$ cat src/rtl/pitch_detector_pkg.sv
// Shared pitch constants for the pitch adjuster / detector pair.
//   SEMITONE_RATIO : 2^(1/12) in 16.16 fixed point (truncating recurrence)
//   NOTE_*         : note encoding, C = 0 ... B = 11
//   MAX_NOTE       : highest note index
//   MAX_OCTAVE     : highest octave index
package pitch_detector_pkg;

   localparam logic [31:0] SEMITONE_RATIO = 32'h10F39;

   localparam logic [3:0] NOTE_C  = 4'd0;
   localparam logic [3:0] NOTE_CS = 4'd1;
   localparam logic [3:0] NOTE_D  = 4'd2;
   localparam logic [3:0] NOTE_DS = 4'd3;
   localparam logic [3:0] NOTE_E  = 4'd4;
   localparam logic [3:0] NOTE_F  = 4'd5;
   localparam logic [3:0] NOTE_FS = 4'd6;
   localparam logic [3:0] NOTE_G  = 4'd7;
   localparam logic [3:0] NOTE_GS = 4'd8;
   localparam logic [3:0] NOTE_A  = 4'd9;
   localparam logic [3:0] NOTE_AS = 4'd10;
   localparam logic [3:0] NOTE_B  = 4'd11;

   localparam logic [3:0] MAX_NOTE   = NOTE_B;
   localparam logic [1:0] MAX_OCTAVE = 2'd3;

endpackage

$ cat src/rtl/pitch_detector_semitone_step.sv
// semitone_step: one step of the truncating semitone recurrence.
//   value_i : 20-bit pitch step value
//   step_o  : (value_i * SEMITONE_RATIO) >> 16, truncated to 20 bits
// Shared with the pitch adjuster so both blocks walk identical step values.
module semitone_step
   import pitch_detector_pkg::*;
(
   input  logic [19:0] value_i,
   output logic [19:0] step_o
);

   // 20b x 17b needs 37 bits; the shifted result always fits in 20.
   assign step_o = 20'(({17'd0, value_i} * 37'(SEMITONE_RATIO)) >> 16);

endmodule

$ cat src/rtl/pitch_detector.sv
// pitch_detector: classifies a raw pitch step value into (octave, note)
// relative to a reference C0 pitch, by walking octaves (doubling) and then
// semitones (semitone_step) until the next step would exceed the pitch.
//   clk             : system clock
//   reset_n         : async active-low reset
//   request_valid   : request strobe, accepted only while idle
//   reference_pitch : C0 step value, captured at acceptance
//   pitch           : step value to classify, captured at acceptance
//   busy            : high from acceptance edge until result edge
//   detected_note   : 0-11, C = 0
//   detected_octave : 0-3
//   below_range     : pitch < reference, or reference == 0
//   detected_valid  : level, result fields stable while high
//
// state     | meaning
// ST_IDLE   | waiting for request, result outputs held
// ST_OCTAVE | range check (first cycle), then double base per octave
// ST_NOTE   | step candidate by one semitone per cycle
module pitch_detector
   import pitch_detector_pkg::*;
(
   input  logic        clk,
   input  logic        reset_n,
   input  logic        request_valid,
   input  logic [15:0] reference_pitch,
   input  logic [15:0] pitch,
   output logic        busy,
   output logic [3:0]  detected_note,
   output logic [1:0]  detected_octave,
   output logic        below_range,
   output logic        detected_valid
);

   typedef enum logic [1:0] {
      ST_IDLE   = 2'd0,
      ST_OCTAVE = 2'd1,
      ST_NOTE   = 2'd2
   } state_e;

   state_e      state_q;
   logic [15:0] pitch_q;
   logic [19:0] base_q;
   logic [19:0] cand_q;
   logic [3:0]  note_q;
   logic [1:0]  oct_q;
   logic        first_q;

   logic [19:0] step_d;
   logic [20:0] base_dbl;
   logic [19:0] pitch_ext;

   semitone_step u_step (
      .value_i (cand_q),
      .step_o  (step_d)
   );

   assign base_dbl  = {base_q, 1'b0};
   assign pitch_ext = {4'd0, pitch_q};

   always_ff @(posedge clk or negedge reset_n) begin
      if (!reset_n) begin
         state_q         <= ST_IDLE;
         pitch_q         <= '0;
         base_q          <= '0;
         cand_q          <= '0;
         note_q          <= '0;
         oct_q           <= '0;
         first_q         <= 1'b0;
         busy            <= 1'b0;
         detected_note   <= '0;
         detected_octave <= '0;
         below_range     <= 1'b0;
         detected_valid  <= 1'b0;
      end else begin
         case (state_q)
            ST_IDLE: begin
               if (request_valid) begin
                  pitch_q        <= pitch;
                  base_q         <= {4'd0, reference_pitch};
                  note_q         <= '0;
                  oct_q          <= '0;
                  first_q        <= 1'b1;
                  busy           <= 1'b1;
                  detected_valid <= 1'b0;
                  below_range    <= 1'b0;
                  state_q        <= ST_OCTAVE;
               end
            end

            ST_OCTAVE: begin
               first_q <= 1'b0;
               // On the first cycle base still holds the captured reference.
               if (first_q && ((base_q == '0) || (pitch_ext < base_q))) begin
                  below_range     <= 1'b1;
                  detected_note   <= '0;
                  detected_octave <= '0;
                  detected_valid  <= 1'b1;
                  busy            <= 1'b0;
                  state_q         <= ST_IDLE;
               end else if ((oct_q < MAX_OCTAVE) && ({5'd0, pitch_q} >= base_dbl)) begin
                  base_q <= base_dbl[19:0];
                  oct_q  <= oct_q + 2'd1;
               end else begin
                  cand_q  <= base_q;
                  state_q <= ST_NOTE;
               end
            end

            ST_NOTE: begin
               if ((note_q < MAX_NOTE) && (pitch_ext >= step_d)) begin
                  cand_q <= step_d;
                  note_q <= note_q + 4'd1;
               end else begin
                  detected_note   <= note_q;
                  detected_octave <= oct_q;
                  detected_valid  <= 1'b1;
                  busy            <= 1'b0;
                  state_q         <= ST_IDLE;
               end
            end

            default: begin
               busy    <= 1'b0;
               state_q <= ST_IDLE;
            end
         endcase
      end
   end

endmodule

$ cat config.mk
export PLATFORM = ihp-sg13g2
export DESIGN_NAME = pitch_detector
export DESIGN_NICKNAME = d
export VERILOG_FILES = /design/src/rtl/pitch_detector_pkg.sv /design/src/rtl/pitch_detector_semitone_step.sv /design/src/rtl/pitch_detector.sv
export SDC_FILE = /design/constraint.sdc
export NUM_CORES = 1
export LEC_CHECK = 0
export BUFFER_PORTS_ARGS = -buffer_cell sg13g2_buf_2
export CAP_MARGIN = 20
export CORE_MARGIN = 35
export CORE_UTILIZATION = 45
export DETAILED_ROUTE_END_ITERATION = 8
export SYNTH_ARGS = -nofsm -noshare
export SYNTH_HDL_FRONTEND = slang
export SYNTH_SLANG_ARGS = --single-unit
$ cat constraint.sdc
create_clock -name clk -period 4.7 [get_ports clk]
set_input_delay 0.705 -clock clk [delete_from_list [all_inputs] [get_ports clk]]
set_output_delay 0.705 -clock clk [all_outputs]
set_load 0.01 [all_outputs]
---- Word level (Yosys, flattened, before mapping) ----
Index checks and enable logic that the tools add are counted.
word-level totals
  register bits after elaboration ......... 74
  latch bits .............................. 0
  memory bits (writable) .................. 0
  bits in read-only memories .............. 0
  input port bits ......................... 35
  output and inout bits ................... 9
  logic and storage cells ................. 86
  memories ................................ 0
operators by class
  add/sub/neg operators ................... 2
  $mul .................................... 1
  div/mod/pow operators ................... 0
  $lt $le $gt $ge ......................... 5
  equality and inequality tests ........... 10
  shift-type cells ........................ 0
  mux-type cells .......................... 36
  bitwise operators ....................... 0
  reduce and logical (&&, ||, !) cells .... 20
operator list
  cell                                                                    count
  20-bit two-way mux                                                      6
  20-bit case mux with 2 select lines                                     2
  20-bit by 17-bit multiplier with 36-bit output (second input constant)  1
  16-bit by 21-bit >= comparator with 1-bit output                        1
  16-bit by 20-bit >= comparator with 1-bit output                        1
  20-bit zero test                                                        1
  16-bit by 20-bit < comparator with 1-bit output                         1
  2-bit two-way mux                                                       9
  4-bit two-way mux                                                       4
  4-bit case mux with 2 select lines                                      2
  3-bit AND reduction                                                     5
  2-bit != test (second input constant)                                   7
  4-bit AND reduction                                                     3
  2-bit case mux with 2 select lines                                      2
  1-bit two-way mux                                                       6
  1-bit case mux with 3 select lines                                      2
  2-bit case mux with 3 select lines                                      1
  2-bit nonzero test                                                      3
  4-bit by 1-bit adder with 4-bit output (second input constant)          1
  4-bit < comparator (second input constant)                              1
  1-bit case mux with 2 select lines                                      2
  2-bit AND reduction                                                     2
  1-bit logical AND                                                       3
  3-bit != test (second input constant)                                   1
  7 further kinds                                                         7

---- Logic depth before layout (Yosys ltp) ----
Gate-level depths: netlist (run 1).
  depth in word-level cells ............... 5
  gate-level depth with buffers ........... 33
  mapped depth without buffers ............ 22

---- Modules after synthesis ----
Synthesis (run 1) repeated with hierarchy kept, for this count alone.
unflattened totals
  cell total of the unflattened synthesis .. 2160
  area, all modules ....................... 26039.7 um2
modules (own cells, without submodules)
  module          instances  cells an instance  area each (um2)  sequential area each (um2)
  semitone_step   1          1633               17590.6          0.0
  pitch_detector  1          527                8449.2           3625.2

---- Least setup slack after synthesis (run 1) ----
No wires, ideal clock.
  path type ............................... register -> register
  start ................................... register cand_q[5]
  end ..................................... register detected_note[0]
  setup time .............................. 0.118 ns
  arrival time ............................ 3.572 ns
  data required time ...................... 4.582 ns
  slack ................................... 1.011 ns
  stages on the path, launching flop included .. 34
  path buffers ............................ 11
  clock period less this slack ............ 3.689 ns
  path through ............................ dfrbpq_1 > buf_16 > nor2b_1 > buf_2 > a21oi_1 > o21ai_1 > buf_1 > a22oi_1 > buf_1 > or3_1 > a21o_1 > buf_2 > a21o_1 > a21o_1 > buf_1 > a221oi_1 > a221oi_1 > a22oi_1 > buf_2 > and3_2 > a221oi_1 > buf_2 > o21ai_1 > buf_4 > a22oi_1 > xnor2_1 > xnor2_1 > and3_1 > or4_1 > a21oi_2 > buf_8 > o21ai_1 > buf_8 > mux2_1
on the way
  cells in the longest elaborated chain, start to end .. 5
RTL lines
  element                                           line                                source
  start, declared                                   pitch_detector.sv:43                logic [19:0] cand_q;
  start signal, assigned                            pitch_detector.sv:104               cand_q <= base_q;
  start signal, assigned                            pitch_detector.sv:111               cand_q <= step_d;
  20-bit by 17-bit multiplier with 36-bit output    pitch_detector_semitone_step.sv:13  assign step_o = 20'(({17'd0, value_i} * 37'(SEMITONE_RATIO)) >> 16);
  16-bit by 20-bit >= comparator with 1-bit output  pitch_detector.sv:110               if ((note_q < MAX_NOTE) && (pitch_ext >= step_d)) begin
  1-bit logical AND                                 pitch_detector.sv:110
  2-bit != test (no source line)                    n/a
  3-bit AND reduction (no source line)              n/a
  end signal, assigned                              pitch_detector.sv:114               detected_note <= note_q;
  end, declared                                     pitch_detector.sv:28                output logic [3:0] detected_note,
Every way passes these cells.
A chain may end at the register's enable or synchronous reset.

---- Worst setup path in the final report (run 1) ----
  start ................................... register cand_q[11]
  end ..................................... register cand_q[8]
on the way
  cells in the longest elaborated chain, start to end .. 5
  elaborated cells on any way between the ends .. 7
  classes of those cells .................. mul: 1; order compare: 1; eq/ne: 1; mux: 2; reduce/logical: 2
RTL lines
  element                                           line
  20-bit by 17-bit multiplier with 36-bit output *  pitch_detector_semitone_step.sv:13
  16-bit by 20-bit >= comparator with 1-bit output  pitch_detector.sv:110
  1-bit logical AND                                 pitch_detector.sv:110
  2-bit != test (no source line)                    n/a
  4-bit AND reduction (no source line)              n/a
Mark *: on every way between the ends. The rest lies on a longest branch, timed or not. The select of a mux whose other input is x is not followed.

==> impl_results.html, run 1 <==
<table>
<tr><th>Metric</th><th>Value</th></tr>
<tr><th colspan="2">Floorplanning</th></tr>
<tr><td>TAP cells</td><td>0</td></tr>
<tr><td>Die Outline Area</td><td>a little under 0.1 mm²</td></tr>
<tr><td>I/O pins</td><td>44</td></tr>
<tr><td>Cell row count</td><td>63</td></tr>
<tr><td>Die width</td><td>between 300 and 400 µm</td></tr>
<tr><td>Initial core utilization</td><td>0.458</td></tr>
<tr><td>Vertical die dimension</td><td>around 310 µm</td></tr>
<tr><td>Core area</td><td>0.0576 mm²</td></tr>
<tr><th colspan="2">Timing</th></tr>
<tr><td>Max-fanout violation count</td><td>1</td></tr>
<tr><td>Final period demand of the worst path</td><td>between 4 and 5 ns</td></tr>
<tr><td>Relative slew margins</td><td>0.836</td></tr>
<tr><td>Tightest Pin Transition</td><td>a little over 0.4 ns</td></tr>
<tr><td>Count of endpoints failing setup in the final report</td><td>0</td></tr>
<tr><td>Clock Skew</td><td>slightly below 0.005 ns</td></tr>
<tr><td>Number of max-slew violations in the final report</td><td>0</td></tr>
<tr><td>Final worst path period share</td><td>0.956</td></tr>
<tr><td>Highest Clock Rate</td><td>223 MHz</td></tr>
<tr><td>Final hold vios</td><td>0</td></tr>
<tr><th colspan="2">Place</th></tr>
<tr><td>Count of buffers from port buffering</td><td>43</td></tr>
<tr><td>Post-DP HPWL</td><td>between 50000 and 60000 µm</td></tr>
<tr><td>Weighted congestion at the end of routability-driven global placement</td><td>about 0.54</td></tr>
<tr><td>Placed inst area</td><td>roughly 0.025 mm²</td></tr>
<tr><th colspan="2">Cells and area</th></tr>
<tr><td>Antenna cell count</td><td>0</td></tr>
<tr><td>Post-route design area</td><td>approximately 0.027 mm²</td></tr>
<tr><td>Multi-input combinational cell area</td><td>slightly below 0.02 mm²</td></tr>
<tr><td>Fraction of layout instances using a drive strength above 1</td><td>0.0725</td></tr>
<tr><td>Sequential cell area</td><td>~0.0036 mm²</td></tr>
<tr><td>Area overhead of the layout relative to synthesis</td><td>2.25%</td></tr>
<tr><td>Final #Nets</td><td>around 2400</td></tr>
<tr><td>Filler cell count in the final layout</td><td>between 3000 and 4000</td></tr>
<tr><th colspan="2">Worst setup path</th></tr>
<tr><td>Crit Reg-Reg Startpoint</td><td>cand_q[11]</td></tr>
<tr><td>Slowest-stage cell, CP</td><td>sg13g2_and4_1</td></tr>
<tr><td>Startpoint Class</td><td>register</td></tr>
<tr><td>Critical-path maximum fanout</td><td>8</td></tr>
<tr><td>Number of buffer and inverter instances along the worst setup path</td><td>5</td></tr>
<tr><td>Endpoint arrival time on the critical path</td><td>4.64 ns</td></tr>
<tr><td>Crit path capture type</td><td>register</td></tr>
<tr><td>Critical register-to-register path endpoint</td><td>cand_q[8]</td></tr>
<tr><td>Max stage delay on crit path</td><td>between 0.2 and 0.3 ns</td></tr>
<tr><td>Flop-to-flop setup slack</td><td>0.21 ns</td></tr>
<tr><td>Required time of the critical path</td><td>just under 5 ns</td></tr>
<tr><td>Setup CP Type</td><td>register to register</td></tr>
<tr><td>Largest delay contributor family on the critical path</td><td>simple AND/OR/NAND/NOR gates</td></tr>
<tr><td>Crit path top cell by count</td><td>sg13g2_xnor2_1</td></tr>
<tr><td>Number of cells traversed by the worst register-to-register path</td><td>26</td></tr>
<tr><th colspan="2">Synthesis</th></tr>
<tr><td>Netlist Area Pre-Place</td><td>about 0.026 mm²</td></tr>
<tr><td>Fraction of the mapped netlist area in simple logic gates</td><td>0.306</td></tr>
<tr><td>Synthesized-area fraction occupied by ao, oa, aoi and oai cells</td><td>0.234</td></tr>
<tr><td>Leading cell types by count after synthesis</td><td>sg13g2_o21ai_1, sg13g2_xnor2_1, sg13g2_nand2_1</td></tr>
<tr><td>Combinational family with the most area after synthesis</td><td>simple AND/OR/NAND/NOR gates</td></tr>
<tr><td>Most frequent cell after synthesis</td><td>sg13g2_o21ai_1</td></tr>
<tr><td>Post-synthesis sequential element count</td><td>74</td></tr>
<tr><td>Parity-gate share of the synthesized area counting xor and xnor cells</td><td>0.145</td></tr>
<tr><td>Biggest area consumer among synthesized cells</td><td>sg13g2_dfrbpq_1</td></tr>
<tr><td>Dominant register cell in the synthesized netlist</td><td>sg13g2_dfrbpq_1</td></tr>
<tr><td>Biggest area contributors in the synthesized netlist</td><td>sg13g2_dfrbpq_1, sg13g2_xnor2_1, sg13g2_o21ai_1, sg13g2_nand2_1, sg13g2_nor2_1</td></tr>
<tr><td>Mapped Cells</td><td>approximately 2300</td></tr>
<tr><td>Proportion of synthesized area in mux cells</td><td>0.0413</td></tr>
<tr><td>Share of Yosys cell area claimed by the top area cell type</td><td>0.137</td></tr>
<tr><td>Sequential area share after synthesis</td><td>0.137</td></tr>
<tr><td>Post-synthesis net count</td><td>2314</td></tr>
<tr><td>Yosys warnings</td><td>1</td></tr>
<tr><td>Syn Area/Cell</td><td>11.6 µm²</td></tr>
<tr><td>Distinct cells, synth</td><td>39</td></tr>
<tr><th colspan="2">Clock network</th></tr>
<tr><td>Cell at the root of the clock tree</td><td>sg13g2_buf_8</td></tr>
<tr><td>Hold buffer count at CTS</td><td>0</td></tr>
<tr><td>Depth of the CTS H-tree</td><td>4</td></tr>
<tr><td>Later-pin clock latency in the skew report</td><td>approximately 0.30 ns</td></tr>
<tr><td>Number of buffers created by CTS</td><td>17</td></tr>
<tr><td>TritonCTS clock tree</td><td>done</td></tr>
<tr><td>Number of clock sinks</td><td>74</td></tr>
<tr><td>Max Buffers Root-to-Sink</td><td>2</td></tr>
<tr><td>Register clock-pin slew on the reported worst setup and hold paths</td><td>0.03 ns</td></tr>
<tr><th colspan="2">Worst hold path</th></tr>
<tr><td>Worst hold stages</td><td>1</td></tr>
<tr><td>Sink of the worst hold path</td><td>base_q[19]</td></tr>
<tr><td>Type of the worst min-delay path</td><td>register to register</td></tr>
<tr><td>Min-delay src</td><td>base_q[19]</td></tr>
<tr><th colspan="2">Route</th></tr>
<tr><td>WL Metal3</td><td>roughly 30000 µm</td></tr>
<tr><td>Final routed wire length divided by cell count</td><td>between 20 and 30 µm</td></tr>
<tr><td>Post-DRT Antenna Nets</td><td>0</td></tr>
<tr><td>Vias per cell</td><td>around 7</td></tr>
<tr><td>DR pass1 iterations</td><td>5</td></tr>
<tr><td>Total number of vias</td><td>16439</td></tr>
<tr><td>Total length of routed Metal4 wires</td><td>approximately 5100 µm</td></tr>
<tr><td>Metal2 Routed Length</td><td>33000 µm</td></tr>
<tr><td>Routed Wire Length</td><td>roughly 67000 µm</td></tr>
<tr><td>Detailed Route Iter0 Violations</td><td>around 1400</td></tr>
<tr><td>Count of unresolved DRC violations after routing</td><td>0</td></tr>
<tr><th colspan="2">Job</th></tr>
<tr><td>Number of maximum-capacitance violations</td><td>0</td></tr>
<tr><th colspan="2">Global routing</th></tr>
<tr><td>Largest net degree at the start of global routing</td><td>17</td></tr>
<tr><td>Global route overflow</td><td>0</td></tr>
<tr><td>Antenna violations before repair</td><td>0</td></tr>
<tr><td>Wire length of the first global-routing pass</td><td>roughly 100000 µm</td></tr>
<tr><td>GRT Resource Usage Total</td><td>0.0863</td></tr>
<tr><td>Via count of the first global-routing pass</td><td>15068</td></tr>
<tr><th colspan="2">Outcome</th></tr>
<tr><td>Status</td><td>finished, violations left</td></tr>
<tr><td>Violated checks</td><td>fanout limit</td></tr>
</table>
[layer usage]
metal / vias to the layer above / share of wire / track usage
Metal1: 8014 / - / -
Metal2: 7630 / 0.49 / 0.215
Metal3: 783 / 0.43 / 0.135
Metal4: 12 / 0.076 / 0.00327
Metal5: - / 0.0012 / 0
[registers in the layout, summed over array words and instances (netlist names)]
name	cells
state_q	2
base_q	20
cand_q	20
pitch_q	16
oct_q	2
busy	1
detected_valid	1
note_q	4
detected_octave	2
detected_note	4
below_range	1
first_q	1
[metrics by stage]
step / utilization / std cells / setup slack, ns / TNS [ns] / hold WS (ns)
final: 0.468 / 2358 / 0.207 / 0 / 0.294
after global routing: 0.468 / 2358 / -0.108 / -1.48 / 0.303
after CTS: 0.455 / 2275 / 0.0269 / 0 / 0.298
after detailed placement: 0.440 / 2245 / -0.0821 / -0.157 / 0.289
after global placement: 0.440 / 2245 / 0.0311 / 0 / 0.282
after floorplan: - / 2279 / 1.01 / 0 / 0.268
[layout by cell type (no fill, tap or decap), drive strengths merged, types with 30 or more instances in the layout]
| cell | n |
|---|---|
| nand2b | 58 |
| nand2 | 208 |
| buf | 379 |
| xor2 | 57 |
| mux2 | 58 |
| xnor2 | 207 |
| nand3 | 105 |
| nor2 | 191 |
| or3 | 30 |
| a221oi | 79 |
| o21ai | 231 |
| dfrbpq | 74 |
| a21o | 64 |
| nor3 | 76 |
| inv | 76 |
| a22oi | 69 |
| nor2b | 43 |
| and2 | 72 |
| or2 | 33 |
| a21oi | 148 |
[kinds of logic after synthesis]
family                 Yosys count
buffers and inverters          376
AO/OA/AOI/OAI                  591
multiplexers                    59
flip-flops                      74
AND/OR/NAND/NOR                915
XOR/XNOR                       264
[cell type report]
cell class	instances	area share
timing repair buffer	362	0.108
multi-input combinational	1829	0.713
clock inverter	6	0.00121
sequential	74	0.135
clock buffer	17	0.0278
inverter	70	0.0145
[worst max-delay path by stage]
stage / from / end / depth (start not counted)
global route: cand_q[11] / cand_q[10] / 26
floorplan: cand_q[5] / detected_note[0] / 33
finish: cand_q[11] / cand_q[8] / 26
CTS: cand_q[11] / cand_q[10] / 26
detailed placement: cand_q[13] / cand_q[10] / 27
global placement: cand_q[13] / cand_q[10] / 27
[what timing repair did]
| action | in CTS | in global routing |
|---|---|---|
| resized for setup | 1 | 32 |
| endpoints found under the hold margin | 0 | 0 |
| pin swaps | 4 | 52 |
| setup buffers | 7 | 83 |
| endpoints found under the setup margin | 6 | 32 |
Power of run 1 is left out: the tool's default activity adds up to more than one toggle a clock period on the data nets, which glitch-free logic cannot reach.
==> run 2: changes to the inputs <==
PLACE_DENSITY = 0.71   (was not set)
clock period = 5.55 ns   (was 4.7 ns; I/O delays follow)
==> run 2 against run 1 <==
  * The flow still finishes with violations (fanout limit)
  * Routed wire length decreased by 4.0%
  * Final area down 4.7%
  * Final cell count decreased by 5.9%
==> impl_results.html, run 2 (synthesis results as in run 1) <==
<table>
<tr><th>Metric</th><th>Value</th></tr>
<tr><th colspan="2">Worst setup path</th></tr>
<tr><td>Critical register-to-register path endpoint</td><td>cand_q[4]</td></tr>
<tr><td>Crit Reg-Reg Startpoint</td><td>cand_q[7]</td></tr>
<tr><td>Critical-path maximum fanout</td><td>8 (unchanged)</td></tr>
<tr><td>Startpoint Class</td><td>register</td></tr>
<tr><td>Setup CP Type</td><td>register to register</td></tr>
<tr><td>Number of buffer and inverter instances along the worst setup path</td><td>3 (-2)</td></tr>
<tr><td>Endpoint arrival time on the critical path</td><td>5.30 ns (+0.66 ns)</td></tr>
<tr><td>Slowest-stage cell, CP</td><td>sg13g2_nor2_1</td></tr>
<tr><td>Number of cells traversed by the worst register-to-register path</td><td>25 (-3.8%)</td></tr>
<tr><td>Largest delay contributor family on the critical path</td><td>compound AO/OA/AOI/OAI gates</td></tr>
<tr><td>Flop-to-flop setup slack</td><td>0.38 ns (+0.17 ns)</td></tr>
<tr><td>Max stage delay on crit path</td><td>0.32 ns (+0.05 ns)</td></tr>
<tr><td>Required time of the critical path</td><td>5.68 ns (+0.83 ns)</td></tr>
<tr><td>Crit. Startpoint</td><td>cand_q[7]</td></tr>
<tr><td>Crit path capture type</td><td>register</td></tr>
<tr><th colspan="2">Route</th></tr>
<tr><td>Detailed Route Iter0 Violations</td><td>1520 (+11%)</td></tr>
<tr><td>Post-DRT Antenna Nets</td><td>0 (unchanged)</td></tr>
<tr><td>Count of unresolved DRC violations after routing</td><td>0 (unchanged)</td></tr>
<tr><td>Routed Wire Length</td><td>64800 µm (-4.0%)</td></tr>
<tr><td>Vias per cell</td><td>7.19 (+3.2%)</td></tr>
<tr><td>Total number of vias</td><td>15965 (-2.9%)</td></tr>
<tr><td>Final routed wire length divided by cell count</td><td>29.2 µm (+2.0%)</td></tr>
<tr><td>DR pass1 iterations</td><td>5 (unchanged)</td></tr>
<tr><th colspan="2">Floorplanning</th></tr>
<tr><td>TAP cells</td><td>0 (unchanged)</td></tr>
<tr><td>Die Outline Area</td><td>0.0974 mm² (unchanged)</td></tr>
<tr><td>Vertical die dimension</td><td>312 µm (unchanged)</td></tr>
<tr><td>I/O pins</td><td>44 (unchanged)</td></tr>
<tr><td>Initial core utilization</td><td>0.458 (unchanged)</td></tr>
<tr><td>Core area</td><td>0.0576 mm² (unchanged)</td></tr>
<tr><td>Cell row count</td><td>63 (unchanged)</td></tr>
<tr><td>Die width</td><td>312 µm (unchanged)</td></tr>
<tr><th colspan="2">Clock network</th></tr>
<tr><td>Number of clock sinks</td><td>74 (unchanged)</td></tr>
<tr><td>Later-pin clock latency in the skew report</td><td>0.30 ns (about the same)</td></tr>
<tr><td>TritonCTS clock tree</td><td>done</td></tr>
<tr><td>Max Buffers Root-to-Sink</td><td>2 (unchanged)</td></tr>
<tr><td>Hold buffer count at CTS</td><td>0 (unchanged)</td></tr>
<tr><td>Number of cells upsized or downsized after cts</td><td>0 (-1)</td></tr>
<tr><td>Number of buffers created by CTS</td><td>17 (unchanged)</td></tr>
<tr><td>Cell at the root of the clock tree</td><td>sg13g2_buf_8</td></tr>
<tr><td>Depth of the CTS H-tree</td><td>4 (unchanged)</td></tr>
<tr><td>Register clock-pin slew on the reported worst setup and hold paths</td><td>0.03 ns (about the same)</td></tr>
<tr><th colspan="2">Cells and area</th></tr>
<tr><td>Commonest cells after routing, fill and taps aside</td><td>sg13g2_o21ai_1, sg13g2_xnor2_1, sg13g2_nand2_1, sg13g2_nor2_1, sg13g2_buf_1</td></tr>
<tr><td>Area overhead of the layout relative to synthesis</td><td>-2.52%</td></tr>
<tr><td>Final #Nets</td><td>2250 (-5.8%)</td></tr>
<tr><td>Antenna cell count</td><td>0 (unchanged)</td></tr>
<tr><td>Filler cell count in the final layout</td><td>3666 (+0.58%)</td></tr>
<tr><td>Largest registers</td><td>base_q x20, cand_q x20, pitch_q x16</td></tr>
<tr><td>Most frequent standard cell in the layout excluding fill and tap cells</td><td>sg13g2_o21ai_1</td></tr>
<tr><td>Fraction of layout instances using a drive strength above 1</td><td>0.0433 (-0.0293)</td></tr>
<tr><th colspan="2">Place</th></tr>
<tr><td>Count of buffers from port buffering</td><td>43 (unchanged)</td></tr>
<tr><td>Weighted congestion at the end of routability-driven global placement</td><td>0.558 (+4.0%)</td></tr>
<tr><td>Post-DP HPWL</td><td>53400 µm (-2.8%)</td></tr>
<tr><th colspan="2">Timing</th></tr>
<tr><td>Clock Skew</td><td>0.00575 ns (+0.000865 ns)</td></tr>
<tr><td>Final hold vios</td><td>0 (unchanged)</td></tr>
<tr><td>Total negative slack</td><td>0 ns (unchanged)</td></tr>
<tr><td>Final period demand of the worst path</td><td>5.17 ns (+0.676 ns)</td></tr>
<tr><td>Final worst path period share</td><td>0.931 (-0.0245)</td></tr>
<tr><td>Max-fanout violation count</td><td>1 (unchanged)</td></tr>
<tr><td>Number of max-slew violations in the final report</td><td>0 (unchanged)</td></tr>
<tr><td>Unrepaired setup endpoints after global routing</td><td>no</td></tr>
<tr><td>Tightest Pin Transition</td><td>0.431 ns (+0.0186 ns)</td></tr>
<tr><td>Highest Clock Rate</td><td>193 MHz (-13%)</td></tr>
<tr><td>Relative slew margins</td><td>0.828 (-0.00741)</td></tr>
<tr><td>Count of endpoints failing setup in the final report</td><td>0 (unchanged)</td></tr>
<tr><th colspan="2">Global routing</th></tr>
<tr><td>Global route overflow</td><td>0 (unchanged)</td></tr>
<tr><td>GR Metal4 Demand/Resource</td><td>0.00401 (+0.000732)</td></tr>
<tr><td>GRT Metal3 Usage</td><td>0.133 (-0.00197)</td></tr>
<tr><td>Via count of the first global-routing pass</td><td>14752 (-2.1%)</td></tr>
<tr><td>Largest net degree at the start of global routing</td><td>17 (unchanged)</td></tr>
<tr><td>Global route hottest layer</td><td>Metal2</td></tr>
<tr><td>Global Route Metal2 Usage</td><td>0.203 (-0.0128)</td></tr>
<tr><td>Antenna violations before repair</td><td>0 (unchanged)</td></tr>
<tr><td>Wire length of the first global-routing pass</td><td>98800 µm (-3.2%)</td></tr>
<tr><td>GRT Resource Usage Total</td><td>0.0833 (-0.00302)</td></tr>
<tr><th colspan="2">Worst hold path</th></tr>
<tr><td>Worst hold stages</td><td>1 (unchanged)</td></tr>
<tr><td>Sink of the worst hold path</td><td>base_q[19]</td></tr>
<tr><td>Type of the worst min-delay path</td><td>register to register</td></tr>
<tr><td>Min-delay src</td><td>base_q[19]</td></tr>
<tr><th colspan="2">Outcome</th></tr>
<tr><td>Violated checks</td><td>fanout limit</td></tr>
<tr><td>Status</td><td>finished, violations left</td></tr>
<tr><th colspan="2">Job</th></tr>
<tr><td>Number of maximum-capacitance violations</td><td>0 (unchanged)</td></tr>
</table>
==> run 2: changes by cell type in the layout (fill, tap and decap cells not counted), moves of 6 or more <==
cell / before / now
sg13g2_dfrbpq_2: 6 / 0
sg13g2_dfrbpq_1: 68 / 74
sg13g2_buf_2: 99 / 50
sg13g2_buf_1: 253 / 171
==> run 2: metrics by stage <==
step,cell area (µm²),cells,hold slack [ns],setup WS [ns],util
2_1_floorplan,26400,2279,0.268,1.86,-
3_3_place_gp,24900,2192,0.279,0.670,0.432
3_5_place_dp,24900,2192,0.282,0.476,0.432
4_1_cts,25700,2215,0.291,0.442,0.445
5_1_grt,25700,2219,0.298,0.00142,0.446
6_report,25700,2219,0.287,0.381,0.446
==> run 2: worst register-to-register path: cells and delay by family, from the launching register on <==
family / cells / stage delay (ns)
AOI/OAI and AO/OA: 10 / 1.78
and+or+nand+nor: 7 / 1.40
xor gates and xnor gates: 4 / 0.82
buffers and inverters: 3 / 0.53
DFF: 1 / 0.24
muxes: 1 / 0.24
==> run 2: final cells by class <==
| type | instances | area [µm²] | share of cell area |
|---|---|---|---|
| multi-input cells | 1829 | 19200 | 0.746 |
| flip-flops and latches | 74 | 3630 | 0.141 |
| repair buffers | 223 | 1730 | 0.0674 |
| clock buffers | 17 | 749 | 0.0291 |
| inverters | 70 | 390 | 0.0152 |
| clock inverters | 6 | 32.7 | 0.00127 |
==> run 2: worst max-delay path by stage <==
| stage | slack (ns) | cells after the start | endpoint |
|---|---|---|---|
| 2_1_floorplan | 1.86 | 33 | detected_note[0] |
| 3_3_place_gp | 0.67 | 23 | detected_octave[0] |
| 3_5_place_dp | 0.48 | 23 | detected_note[1] |
| 4_1_cts | 0.44 | 25 | detected_note[0] |
| 5_1_grt | 0.001 | 25 | cand_q[4] |
| 6_report | 0.38 | 25 | cand_q[4] |
==> run 2: repair_timing <==
item,4_1_cts,5_1_grt
setup endpoints to repair,0,15
hold endpoints to repair,0,0
setup buffers,0,4
==> run 2: per-layer routing <==
metal,vias up,routed length [µm]
Metal1,7716,-
Metal2,7400,31100
Metal3,818,28300
Metal4,31,4910
Metal5,-,427
Power of run 2 is left out for the same reason.
